$ cat config.mk
export PLATFORM = asap7
export DESIGN_NAME = alu_wb_buffer
export DESIGN_NICKNAME = d
export VERILOG_FILES = /design/src/rtl/alu_wb_pkg.sv /design/src/rtl/alu_wb_fifo.sv /design/src/rtl/alu_wb_buffer.sv
export SDC_FILE = /design/constraint.sdc
export NUM_CORES = 1
export LEC_CHECK = 0
export CORE_ASPECT_RATIO = 1.75
export CORE_UTILIZATION = 55
export CORNER = BC
export CTS_CLUSTER_DIAMETER = 8
export CTS_CLUSTER_SIZE = 8
export DETAILED_ROUTE_END_ITERATION = 16
export DONT_BUFFER_PORTS = 1
export PLACE_DENSITY = 0.69
export SKIP_CTS_REPAIR_TIMING = 1
export SYNTH_ARGS = -nofsm -noshare
export SYNTH_HDL_FRONTEND = slang
export SYNTH_SLANG_ARGS = --single-unit
export TNS_END_PERCENT = 20
$ cat constraint.sdc
# times in ps, capacitances in fF
create_clock -name clk -period 482 [get_ports clk]
set_input_delay 48.2 -clock clk [delete_from_list [all_inputs] [get_ports clk]]
set_output_delay 48.2 -clock clk [all_outputs]
set_load 1 [all_outputs]
$ cat src/rtl/alu_wb_pkg.sv
// Shared types, default widths and the age-ordered priority search used
// by the ALU write-back buffer.
package alu_wb_pkg;

  localparam int DATA_W_DEF = 32;
  localparam int ADDR_W_DEF = 5;
  localparam int MAX_DEPTH  = 16;

  typedef struct packed {
    logic [ADDR_W_DEF-1:0] rd;
    logic [DATA_W_DEF-1:0] result;
  } wb_entry_t;

  // Bit i marks a match on the i-th oldest entry; the highest set bit is the youngest.
  function automatic logic [3:0] youngest_match(input logic [MAX_DEPTH-1:0] match_by_age);
    logic [3:0] idx;
    idx = '0;
    for (int i = 0; i < MAX_DEPTH; i++) begin
      if (match_by_age[i]) idx = 4'(i);
    end
    return idx;
  endfunction

endpackage

$ cat src/rtl/alu_wb_fifo.sv
// Generic synchronous FIFO with occupancy count and an age-ordered flat view
// of the storage (slot 0 = head) for associative searches.
module alu_wb_fifo
  import alu_wb_pkg::*;
#(
  parameter int DEPTH = 4,
  parameter int WIDTH = DATA_W_DEF + ADDR_W_DEF
) (
  input  logic                     clk,
  input  logic                     rst_n,
  input  logic                     push,
  input  logic                     pop,
  input  logic [WIDTH-1:0]         wdata,
  output logic [WIDTH-1:0]         head_data,
  output logic [$clog2(DEPTH):0]   count,
  output logic [DEPTH*WIDTH-1:0]   age_view
);

  localparam int PTR_W = $clog2(DEPTH);

  logic [WIDTH-1:0] mem [DEPTH];
  logic [PTR_W-1:0] head;
  logic [PTR_W-1:0] tail;
  logic [PTR_W-1:0] age_idx;

  // Callers guarantee push only when not full and pop only when not empty.
  always_ff @(posedge clk) begin
    if (!rst_n) begin
      head  <= '0;
      tail  <= '0;
      count <= '0;
    end else begin
      if (push) begin
        mem[tail] <= wdata;
        tail      <= tail + 1'b1;
      end
      if (pop) head <= head + 1'b1;
      case ({push, pop})
        2'b10:   count <= count + 1'b1;
        2'b01:   count <= count - 1'b1;
        default: count <= count;
      endcase
    end
  end

  assign head_data = mem[head];

  always_comb begin
    age_view = '0;
    age_idx  = '0;
    for (int i = 0; i < DEPTH; i++) begin
      age_idx = head + PTR_W'(i);
      age_view[i*WIDTH +: WIDTH] = mem[age_idx];
    end
  end

endmodule

$ cat src/rtl/alu_wb_buffer.sv
// In-order write-back buffer between the ALU result path and the register file,
// with x0 discard, two forwarding lookup ports and a sticky last zero flag.
module alu_wb_buffer
  import alu_wb_pkg::*;
#(
  parameter int DEPTH  = 4,
  parameter int DATA_W = DATA_W_DEF,
  parameter int ADDR_W = ADDR_W_DEF
) (
  input  logic                   clk,
  input  logic                   rst_n,
  input  logic                   in_valid,
  output logic                   in_ready,
  input  logic [ADDR_W-1:0]      in_rd,
  input  logic [DATA_W-1:0]      in_result,
  input  logic                   in_zero,
  output logic                   rf_we,
  output logic [ADDR_W-1:0]      rf_waddr,
  output logic [DATA_W-1:0]      rf_wdata,
  input  logic                   rf_stall,
  input  logic [ADDR_W-1:0]      fwd_rs1,
  input  logic [ADDR_W-1:0]      fwd_rs2,
  output logic                   fwd_hit1,
  output logic                   fwd_hit2,
  output logic [DATA_W-1:0]      fwd_data1,
  output logic [DATA_W-1:0]      fwd_data2,
  output logic                   last_zero,
  output logic [$clog2(DEPTH):0] count
);

  localparam int ENT_W = ADDR_W + DATA_W;
  localparam int CNT_W = $clog2(DEPTH) + 1;

  logic [ENT_W-1:0]       head_data;
  logic [DEPTH*ENT_W-1:0] age_view;
  logic [ADDR_W-1:0]      head_rd;
  logic [DATA_W-1:0]      head_result;
  logic                   empty;
  logic                   push;
  logic                   pop;

  alu_wb_fifo #(
    .DEPTH (DEPTH),
    .WIDTH (ENT_W)
  ) u_fifo (
    .clk       (clk),
    .rst_n     (rst_n),
    .push      (push),
    .pop       (pop),
    .wdata     ({in_rd, in_result}),
    .head_data (head_data),
    .count     (count),
    .age_view  (age_view)
  );

  assign empty       = (count == '0);
  assign head_rd     = head_data[ENT_W-1 -: ADDR_W];
  assign head_result = head_data[DATA_W-1:0];

  assign in_ready = (count < CNT_W'(DEPTH));
  assign push     = in_valid && in_ready;
  // x0 entries never reach the register file, so they drain even under stall.
  assign pop      = !empty && (!rf_stall || (head_rd == '0));

  assign rf_we    = !empty && (head_rd != '0);
  assign rf_waddr = empty ? '0 : head_rd;
  assign rf_wdata = empty ? '0 : head_result;

  logic [MAX_DEPTH-1:0] match1;
  logic [MAX_DEPTH-1:0] match2;
  logic [3:0]           young1;
  logic [3:0]           young2;
  logic [ADDR_W-1:0]    ent_rd;
  logic                 live;

  always_comb begin
    match1 = '0;
    match2 = '0;
    ent_rd = '0;
    live   = 1'b0;
    for (int i = 0; i < DEPTH; i++) begin
      ent_rd    = age_view[i*ENT_W + DATA_W +: ADDR_W];
      live      = (CNT_W'(i) < count);
      match1[i] = live && (fwd_rs1 != '0) && (ent_rd == fwd_rs1);
      match2[i] = live && (fwd_rs2 != '0) && (ent_rd == fwd_rs2);
    end
    young1    = youngest_match(match1);
    young2    = youngest_match(match2);
    fwd_hit1  = |match1;
    fwd_hit2  = |match2;
    fwd_data1 = fwd_hit1 ? age_view[int'(young1)*ENT_W +: DATA_W] : '0;
    fwd_data2 = fwd_hit2 ? age_view[int'(young2)*ENT_W +: DATA_W] : '0;
  end

  always_ff @(posedge clk) begin
    if (!rst_n)    last_zero <= 1'b0;
    else if (push) last_zero <= in_zero;
  end

endmodule

# After elaboration in Yosys (flattened, before gate mapping)
# Memory sizes are Yosys's and may differ from the RTL's. A register that Yosys moved wholly into a read port is not among the register bits.
# Cells that the tools add are included.
[totals]
reg_bits = 8
mem_bits_rw = 148
in_bits = 52
out_inout_bits = 109
elab_cells = 76
n_memories = 1
[memory_table]
columns = ["memory", "words", "word_bits", "read_ports", "rd_ports_with_merged_regs", "write_ports", "line", "text"]
rows = [
  ["u_fifo.mem", 4, 37, 4, 1, 1, "alu_wb_fifo.sv:21", "logic [WIDTH-1:0] mem [DEPTH];"],
]
[classes]
n_addsub = 6
multipliers = 2
magnitude_cmp = 5
n_eq_ne = 10
shift = 2
n_mux = 16
reduce_logical = 30
[op_table]
columns = ["operator", "n"]
rows = [
  ["$shiftx A148 B11 Y32", 2],
  ["$mux W32", 3],
  ["$eq A5 B5 Y1", 8],
  ["$mul A4 B6 Y10 const B", 2],
  ["$logic_and A1 B1 Y1", 19],
  ["$mux W4", 4],
  ["$reduce_bool A5 Y1", 3],
  ["$reduce_or A4 Y1", 2],
  ["$lt A1 B3 Y1 const A", 2],
  ["$lt A2 B3 Y1 const A", 2],
  ["$pmux W3 S2", 1],
  ["$logic_not A5 Y1", 1],
  ["$mux W1", 5],
  ["$mux W5", 1],
  ["$add A2 B1 Y2 const B", 2],
  ["$add A2 B2 Y2 const B", 2],
  ["$mux W2", 2],
  ["$add A3 B1 Y3 const B", 1],
  ["$logic_not A3 Y1", 1],
  ["$lt A3 B3 Y1 const B", 1],
  ["$sub A3 B1 Y3 const B", 1],
  ["$eq A2 B1 Y1 const B", 1],
  ["$eq A2 B2 Y1 const B", 1],
  ["$logic_not A1 Y1", 2],
  ["2 further kinds", 2],
]

# Longest topological paths before layout
# Gate-level depths: netlist (run 1).
# An unclocked memory read counts as a cell.
[logic_depth]
word_depth = 10
ltp_mapped = 12

# By module
# Synthesis (run 1) repeated with hierarchy kept, for this count alone.
[unflattened]
cells_unflattened = 1785
hier_area_um2 = 195.226
[by_module_without_submodules]
columns = ["mod", "instances", "cells_each", "area_per_inst_um2", "seq_area_each_um2"]
rows = [
  ["alu_wb_fifo", 1, 1425, 155.335, 45.781],
  ["alu_wb_buffer", 1, 360, 39.891, 0.292],
]

# Least setup slack after synthesis (run 1)
# Ideal clock, no wire load.
[synth_timing]
path_kind = "register to output"
start = "register u_fifo.head[0]"
end = "output port fwd_data2[15]"
arrival_ps = 266.2
path_slack_ps = 167.6
stages_incl_launch_ff = 13
n_path_buf = 4
path_cell_list = "DFFHQNx1 -> BUFx6f -> BUFx6f -> NAND2x1 -> OA21x2 -> XNOR2x2 -> NAND2x1 -> AOI211x1 -> BUFx3 -> BUFx2 -> AO21x1 -> OA221x2 -> OA21x2"
[synth_between]
elab_chain_len = 10
[synth_lines]
columns = ["element", "line", "text"]
rows = [
  ["start: declaration", "alu_wb_fifo.sv:22", "logic [PTR_W-1:0] head;"],
  ["start signal: assignment", "alu_wb_fifo.sv:37", "if (pop) head <= head + 1'b1;"],
  ["$add A2 B1 Y2", "alu_wb_fifo.sv:52", "age_idx = head + PTR_W'(i);"],
  ["$mem_v2 Z4 W37 *", "n/a", ""],
  ["$eq A5 B5 Y1", "alu_wb_buffer.sv:85", "match2[i] = live && (fwd_rs2 != '0) && (ent_rd == fwd_rs2);"],
  ["$logic_and A1 B1 Y1", "alu_wb_buffer.sv:85", ""],
  ["$mux W1", "alu_wb_pkg.sv:19", "if (match_by_age[i]) idx = 4'(i);"],
  ["$mux W4 (2 in a row)", "alu_wb_pkg.sv:19", ""],
  ["$mul A4 B6 Y10", "alu_wb_buffer.sv:92", "fwd_data2 = fwd_hit2 ? age_view[int'(young2)*ENT_W +: DATA_W] : '0;"],
  ["$shiftx A148 B11 Y32", "alu_wb_buffer.sv:92", ""],
  ["$mux W32 *", "alu_wb_buffer.sv:92", ""],
  ["end: declaration", "alu_wb_buffer.sv:26", "output logic [DATA_W-1:0] fwd_data2,"],
]
# Mark *: on every way between the ends. The rest lies on a longest branch, timed or not.

==> results of run 1 <==
==> layout make-up <==
| type | instances | share of cell area (%) |
|---|---|---|
| multi-input cells | 1472 | 66.9 |
| repair buffers | 86 | 3.41 |
| clock buffers | 20 | 2.83 |
| flip-flops and latches | 158 | 20.7 |
| well taps | 192 | 2.51 |
| inverters | 127 | 2.52 |
| clock inverters | 12 | 1.07 |
==> cells in the final DEF (no fill, tap or decap), types with 4 or more instances in the layout <==
cell,Yosys,layout
OA221x2,17,17
AO32x1,16,16
BUFx2,150,55
AOI221x1,7,7
AOI21x1,35,35
XNOR2x2,20,20
OA31x2,15,15
OA211x2,126,126
AOI211x1,5,5
NOR2x1,242,242
OR2x2,8,8
BUFx6f,6,15
BUFx3,18,16
INVx1,126,125
AND2x2,126,126
OA21x2,146,146
XOR2x2,17,17
AND4x1,8,4
INVx3,1,4
BUFx16f,0,16
AND3x1,31,31
AO22x1,49,49
OR3x1,12,12
OAI21x1,17,17
OR4x1,4,4
DFFHQNx1,158,155
AND4x2,1,5
AO21x1,361,361
NAND2x1,186,186
==> power breakdown <==
group / internal, mW / switching [mW]
Clock: 0.399 / 0.257
Sequential: 0.797 / 0.239
Combinational: 1.44 / 1.34
==> worst max-delay path: stages, from the launching register on <==
cell      delay [ps]
DFFHQNx3          72
BUFx6f            35
OA211x2           83
AO21x1            25
AO21x1            19
OA221x2           22
OA21x2            18
==> layer usage <==
metal / up-vias / share of wire [%]
M3: 1003 / 55
M1: 6516 / -
M6: 0 / 0
M4: 118 / 10
M2: 9255 / 32
M5: 2 / 2.2
M7: - / 0
==> logic make-up after synthesis <==
logic type      after synthesis  share of synthesized area, %
xor+xnor                     42                          3.16
simple gates                631                          26.2
buf+inv                     309                          9.38
flops                       158                          21.4
compound gates              799                          39.9
==> sequential cells by signal (all words and copies together) (netlist names), named ones only <==
name          cells
u_fifo.count      3
u_fifo.head       2
u_fifo.mem      148
last_zero         1
u_fifo.tail       2
==> worst max-delay path by stage <==
| stage | from | to | slack (ps) | cells past startpoint |
|---|---|---|---|---|
| 6_report | flop | fwd_data2[27] | -49 | 6 |
| 5_1_grt | u_fifo.head[0]$_SDFFE_PN0P_ | fwd_data2[27] | 0.4 | 10 |
| 3_5_place_dp | u_fifo.head[1]$_SDFFE_PN0P_ | fwd_data2[21] | 79 | 9 |
| 2_1_floorplan | u_fifo.head[0]$_SDFFE_PN0P_ | fwd_data2[15] | 168 | 12 |
| 4_1_cts | u_fifo.head[1]$_SDFFE_PN0P_ | fwd_data2[21] | 10 | 9 |
| 3_3_place_gp | u_fifo.head[1]$_SDFFE_PN0P_ | fwd_data2[29] | 83 | 9 |
==> through the flow <==
| step | cell area, um^2 | std cells | hold slack (ps) | worst slack, ps |
|---|---|---|---|---|
| floorplan | 215 | 1939 | 48.2 | 168 |
| global placement | 210 | 1979 | 49.3 | 82.8 |
| detailed placement | 210 | 1979 | 49.3 | 79.3 |
| CTS | 219 | 2011 | -20.4 | 9.71 |
| global route | 223 | 2067 | -0.0588 | 0.363 |
| finish | 223 | 2067 | 2.05 | -49.1 |
==> results_dict.tcl, run 1 <==
set metrics [dict create \
    yosysWarningCount 1 \
    dr_wl_m4_um 575 \
    cts_root_buf "BUFx8" \
    dieArea_um2 478 \
    pin_count 161 \
    status "finished with violations" \
    clkTransAtPathRegs_ps 11 \
    yosysSeqAreaShare_pct 21.4 \
    fillers 2179 \
    die_width_um 17.0 \
    fin_crit_sh_pct 110 \
    finClkSkew_ps 8.42 \
    tightest_slew_ps 456 \
    final.setup.worst_slack_ps -49.1 \
    grt_max_degree 129 \
    whs_path_depth 2 \
    grt_pass1_wl_um 8190 \
    std_cell_rows 96 \
    vdd_drop_max_mv 7.96 \
    endpoint_kind "output pin" \
    async_flop_share_pct 0 \
    synth_top_cell_by_area "DFFHQNx1" \
    syn-instance-count 1939 \
    hold_path.startpoint "in_rd[4]" \
    final_hold_viol_count 0 \
    ys_top_cells_by_area "DFFHQNx1, AO21x1, NOR2x1" \
    io_buffers 0 \
    wl_m2_um 1750 \
    drtIter0Drc 368 \
    drcViolationCount 0 \
    synth-seq-cells 158 \
    path_class "flop to output pin" \
    r2r_slack_ps 184 \
    startpoint_type "flop" \
    period_needed_ps 531 \
    overflow 0 \
    slew_headroom_pct -42.6 \
    first_pass_iters 4 \
    use_m4_pct 4.91 \
    cts.htree.levels 4 \
    gr-usage-all-layers_pct 13.6 \
    rsz0062_at_grt "no" \
    yosysUniqueCellTypes 42 \
    cts_max_path_buffers 2 \
    ff2ff_path_depth 5 \
    drv_slew 120 \
    regToRegStartpoint "u_fifo.count[2]$_SDFFE_PN0P_" \
    setup_viol 35 \
    area_delta_synth_final_pct 3.45 \
    postSynthAreaPerCell_um2 0.111 \
    ant_nets 0 \
    syn_nets 1991 \
    cts_sinks 158 \
    path_max_fanout 128 \
    power_mw 4.47 \
    dpl.hpwl_um 3850 \
    fin_setup_tns_ps -780 \
    syn-cell-area_um2 215 \
    final_core_util_pct 57.7 \
    synth_top_flop_cell "DFFHQNx1" \
    use_m2_pct 26.1 \
    first_global_vias 14892 \
    tritoncts "done" \
    grt_use_m3_pct 31.2 \
    dr_wl_m3_um 3060 \
    routed_wl_um 5510 \
    area.sequential_um2 46.2 \
    drive_gt1_share_pct 32.7 \
    yosysMostFrequentCell "AO21x1" \
    antennaDiodeCount 0 \
    fin_nets 1914 \
    clk_latency_ps 63 \
    violations "slew limit, setup timing" \
    power_leakage_nw 146 \
    yosys-top-cells-count "AO21x1, NOR2x1, NAND2x1, DFFHQNx1, BUFx2" \
    place_congestion 0.574 \
    arrival_ps 483 \
    cp.required_ps 434 \
    multi_input_area_um2 149 \
    avgViaCountPerCell 8.17 \
    core_area_um2 386 \
    powerDensity_nw_per_um2 20100 \
    max_cap_viol_count 0 \
    initial_utilization_pct 55.7 \
    grt_most_used_layer "M3" \
    hp-class "input pin to flop" \
    wl_per_cell_um 2.66 \
    vias 16894 \
    max_freq_mhz 1880 \
    cts_buffers 17 \
    timing.rr.end "u_fifo.mem[3][12]$_DFFE_PP_" \
    synth.top_cell.area_share_pct 21.4 \
    die_h_um 28.2 \
    min_to "u_fifo.mem[3][36]$_DFFE_PP_" \
]
No activity file was read; power rests on OpenSTA's default activity.
==> inputs of run 2 (changes only) <==
==> constraint.sdc (replaced) <==
# times in ps, capacitances in fF
create_clock -name clk -period 580 [get_ports clk]
set_input_delay 58 -clock clk [delete_from_list [all_inputs] [get_ports clk]]
set_output_delay 58 -clock clk [all_outputs]
set_load 1 [all_outputs]
==> results_dict.tcl, run 2 (synthesis results as in run 1) <==
set metrics [dict create \
    path_max_fanout 34 \
    layout_commonest_cell "AO21x1" \
    drive_gt1_share_pct 31.8 \
    core_area_um2 386 \
    wl_per_cell_um 2.69 \
    grt_max_degree 145 \
    startpoint_type "flop" \
    drtIter0Drc 327 \
    vias 16778 \
    overflow 0 \
    cp.required_ps 522 \
    cts_sinks 158 \
    die_width_um 17.0 \
    power_leakage_nw 145 \
    tritoncts "done" \
    fillers 2153 \
    whs_path_depth 1 \
    final_hold_viol_count 0 \
    largest_reg_flops 148 \
    powerDensity_nw_per_um2 16700 \
    setup_viol 0 \
    avgViaCountPerCell 8.21 \
    drcViolationCount 0 \
    std_cell_rows 96 \
    hold-worst-slack_ps 2.66 \
    antennaDiodeCount 0 \
    ant_nets 0 \
    cts.htree.levels 4 \
    place_congestion 0.582 \
    status "complete, no violations" \
    dieArea_um2 478 \
    dpl.hpwl_um 3850 \
    initial_utilization_pct 55.7 \
    first_pass_iters 4 \
    cts_max_path_buffers 2 \
    hp-class "input pin to flop" \
    clkTransAtPathRegs_ps 11 \
    arrival_ps 492 \
    max_cap_viol_count 0 \
    cts_root_buf "BUFx8" \
    fin_nets 1890 \
    top_register "u_fifo.mem" \
    routed_wl_um 5500 \
    pin_count 161 \
    fin_crit_sh_pct 94.9 \
    finClkSkew_ps 10.2 \
    vdd_drop_max_mv 4.72 \
    ff2ff_path_depth 5 \
    clk_latency_ps 64 \
    fin_setup_tns_ps 0 \
    reg_top3 "u_fifo.mem x148, u_fifo.count x3" \
    slew_headroom_pct 22.6 \
    drv_slew 0 \
    period_needed_ps 550 \
    die_h_um 28.2 \
    max_freq_mhz 1820 \
    area_delta_synth_final_pct 2.49 \
    io_buffers 0 \
    power_mw 3.69 \
    first_global_vias 14926 \
    cts_buffers 17 \
    rsz0062_at_grt "no" \
    path_class "flop to output pin" \
    tightest_slew_ps 248 \
    endpoint_kind "output pin" \
    grt_pass1_wl_um 8130 \
    gr-usage-all-layers_pct 13.5 \
    final_cell_mix "AO21x1, NOR2x1, NAND2x1" \
]
-- run 2: final cells by class --
class | instances | area [um^2] | area share [%]
Multi-Input combinational cell | 1472 | 149 | 67.6
Sequential cell | 158 | 46.1 | 20.9
Clock buffer | 21 | 6.53 | 2.96
Timing Repair Buffer | 62 | 5.73 | 2.60
Inverter | 127 | 5.61 | 2.54
Tap cell | 192 | 5.60 | 2.54
Clock inverter | 11 | 1.94 | 0.879
-- run 2: path summary, 6_finish.rpt --
kind	startpoint	to	slack, ps
min	in_result[12]	u_fifo.mem[1][12]$_DFFE_PP_	3
max reg2reg	u_fifo.count[2]$_SDFFE_PN0P_	u_fifo.mem[0][2]$_DFFE_PP_	249
min reg2reg	u_fifo.mem[0][27]$_DFFE_PP_	u_fifo.mem[0][27]$_DFFE_PP_	50
max	u_fifo.head[1]$_SDFFE_PN0P_	fwd_data1[9]	30
-- run 2: critical path: stages, from the launching register on --
cell and delay (ps):
DFFHQNx2 74, INVx3 34, BUFx3 33, AO211x2 23
OA21x2 20, XOR2x2 28, AND4x2 63, NOR2x2 60
OA211x2 52, OA21x2 19
-- run 2: report_power, final --
part	total, mW	switching (mW)	internal [mW]	leakage [nW]
Sequential	0.868	0.206	0.662	24.0
Clock	0.558	0.215	0.343	7.69
Combinational	2.27	1.10	1.17	113
-- run 2: routing by layer --
metal	wire, um	part of all wire [%]	vias up	global-route usage [%]
M5	109	2.0	0	2.87
M1	-	-	6470	-
M2	1730	31	9244	25.5
M3	3080	56	972	31.6
M6	0	0	0	0
M7	0	0	-	0
M4	579	11	92	4.79
-- run 2: metrics by stage --
stage | utilization, % | worst slack (ps) | std cells | instance area (um^2)
floorplan | - | 250 | 1939 | 215
global placement | 54.1 | 116 | 1974 | 209
CTS | 56.3 | 43.3 | 2006 | 217
finish | 57.1 | 29.7 | 2043 | 221
global route | 57.1 | 27.4 | 2043 | 221
detailed placement | 54.1 | 111 | 1974 | 209
==> inputs of run 3 (changes only) <==
--- a/config.mk
+++ b/config.mk
@@ -12,6 +12,7 @@
 export CTS_CLUSTER_SIZE = 8
 export DETAILED_ROUTE_END_ITERATION = 16
 export DONT_BUFFER_PORTS = 1
+export GPL_TIMING_DRIVEN = 0
 export PLACE_DENSITY = 0.69
 export SKIP_CTS_REPAIR_TIMING = 1
 export SYNTH_ARGS = -nofsm -noshare
==> results_dict.tcl, run 3 (synthesis results as in run 1) <==
set metrics [dict create \
    dieArea_um2 478 \
    clk_latency_ps 65 \
    vdd_drop_max_mv 5.65 \
    endpoint_kind "output pin" \
    cts_max_path_buffers 2 \
    area_delta_synth_final_pct 8.46 \
    drtIter0Drc 458 \
    cp.required_ps 522 \
    fillers 2212 \
    rsz0062_at_grt "no" \
    dr_wl_m4_um 986 \
    layout_commonest_cell "AO21x1" \
    drv_slew 0 \
    setup_viol 0 \
    tritoncts "done" \
    grt_pass1_wl_um 10600 \
    place_ws_ps 203 \
    first_pass_iters 5 \
    final_core_util_pct 60.4 \
    final_cell_mix "AO21x1, NOR2x1, BUFx2" \
    fin_crit_sh_pct 76.9 \
    power_leakage_nw 157 \
    drive_gt1_share_pct 36.8 \
    antennaDiodeCount 0 \
    cts_sinks 158 \
    finClkSkew_ps 8.32 \
    die_width_um 17.0 \
    slew_headroom_pct 74.7 \
    fin_nets 2047 \
    startpoint_type "flop" \
    path_class "flop to output pin" \
    reg_top3 "u_fifo.mem x148, u_fifo.count x3" \
    place_congestion 0.661 \
    period_needed_ps 446 \
    status "complete, no violations" \
    io_buffers 0 \
    hp-class "input pin to flop" \
    grt_max_degree 19 \
    cts_root_buf "BUFx8" \
    final.setup.worst_slack_ps 134 \
    wl_per_cell_um 3.49 \
    dr_wl_m3_um 3910 \
    first_global_vias 16851 \
    die_h_um 28.2 \
    fin_setup_tns_ps 0 \
    arrival_ps 388 \
    top_register "u_fifo.mem" \
    path_max_fanout 10 \
    ant_nets 0 \
    final_hold_viol_count 0 \
    timing.rr.end "u_fifo.count[1]$_SDFFE_PN0P_" \
    largest_reg_flops 148 \
    gr-usage-all-layers_pct 18.8 \
    std_cell_rows 96 \
    dpl.hpwl_um 5960 \
    hold-worst-slack_ps 6.16 \
    crit_end "fwd_data2[6]" \
    cts.htree.levels 4 \
    core_area_um2 386 \
    ff2ff_path_depth 8 \
    cts_buffers 17 \
    fin_cells 2200 \
    routed_wl_um 7680 \
    avgViaCountPerCell 8.72 \
    wl_m2_um 2110 \
    max_freq_mhz 2240 \
    vias 19183 \
    overflow 0 \
    max_cap_viol_count 0 \
    pin_count 161 \
    powerDensity_nw_per_um2 16800 \
    dpl.cell_count 2131 \
    tightest_slew_ps 80.9 \
    drcViolationCount 0 \
    r2r_slack_ps 296 \
    initial_utilization_pct 55.7 \
    clkTransAtPathRegs_ps 12 \
]
[run 3: cell types whose count changed in the layout (fill, tap and decap cells not counted), moves of 2 or more]
cell / before / now
BUFx2: 35 / 187
BUFx4f: 1 / 6
AND4x1: 4 / 8
AND4x2: 5 / 1
DFFHQNx1: 155 / 158
INVx6: 3 / 0
BUFx12f: 0 / 2
BUFx16f: 18 / 16
CKINVDCx6p67: 2 / 4
CKINVDCx8: 0 / 2
DFFHQNx3: 2 / 0
INVx3: 3 / 1
[run 3: worst min path at each step]
stage / from / endpoint / slack (ps) / depth (start not counted)
after floorplan: u_fifo.mem[2][17]$_DFFE_PP_ / u_fifo.mem[2][17]$_DFFE_PP_ / 48 / 2
after global placement: u_fifo.mem[0][28]$_DFFE_PP_ / u_fifo.mem[0][28]$_DFFE_PP_ / 50 / 2
after detailed placement: u_fifo.mem[0][4]$_DFFE_PP_ / u_fifo.mem[0][4]$_DFFE_PP_ / 49 / 2
after CTS: in_result[15] / u_fifo.mem[0][15]$_DFFE_PP_ / -21 / 1
after global routing: in_result[10] / u_fifo.mem[3][10]$_DFFE_PP_ / 6 / 2
final: in_result[14] / u_fifo.mem[3][14]$_DFFE_PP_ / 6 / 2
[run 3: metrics by stage]
step	power (mW)	area, um^2
2_1_floorplan	2.94	215
3_3_place_gp	3.25	221
3_5_place_dp	3.27	221
4_1_cts	3.87	231
5_1_grt	3.99	234
6_report	3.92	234
[run 3: layer usage]
layer  global-route usage, %  share of wire [%]  vias up
M7                         0                  0        -
M6                         0              0.039        0
M3                      40.7                 51     1822
M1                         -                  -     6781
M2                      34.5                 27    10236
M4                      5.69                 13      338
M5                      10.6                8.7        6
[run 3: cell type report]
type / instances / area [um^2] / share of cell area, %
multi-input combinational: 1472 / 149 / 63.8
sequential: 158 / 46.1 / 19.7
buffer: 182 / 14.6 / 6.26
clock buffer: 20 / 6.62 / 2.83
tap: 192 / 5.60 / 2.40
inverter: 127 / 5.58 / 2.39
clock inverter: 12 / 3.30 / 1.41
timing repair buffer: 37 / 2.70 / 1.16
[run 3: worst max-delay path, cell delays in order, from the launching register on]
cell and delay [ps]:
DFFHQNx1 39, INVx1 31, OA211x2 47, AO21x1 26, XOR2x2 22, OR4x1 29, OR4x1 30, NAND3x1 31
BUFx2 31, OA31x2 29
[run 3: report_power, final]
group          internal (mW)  switching (mW)  leakage (nW)
registers              0.661           0.217          23.8
logic                   1.21            1.23           125
clock network          0.360           0.237          8.23
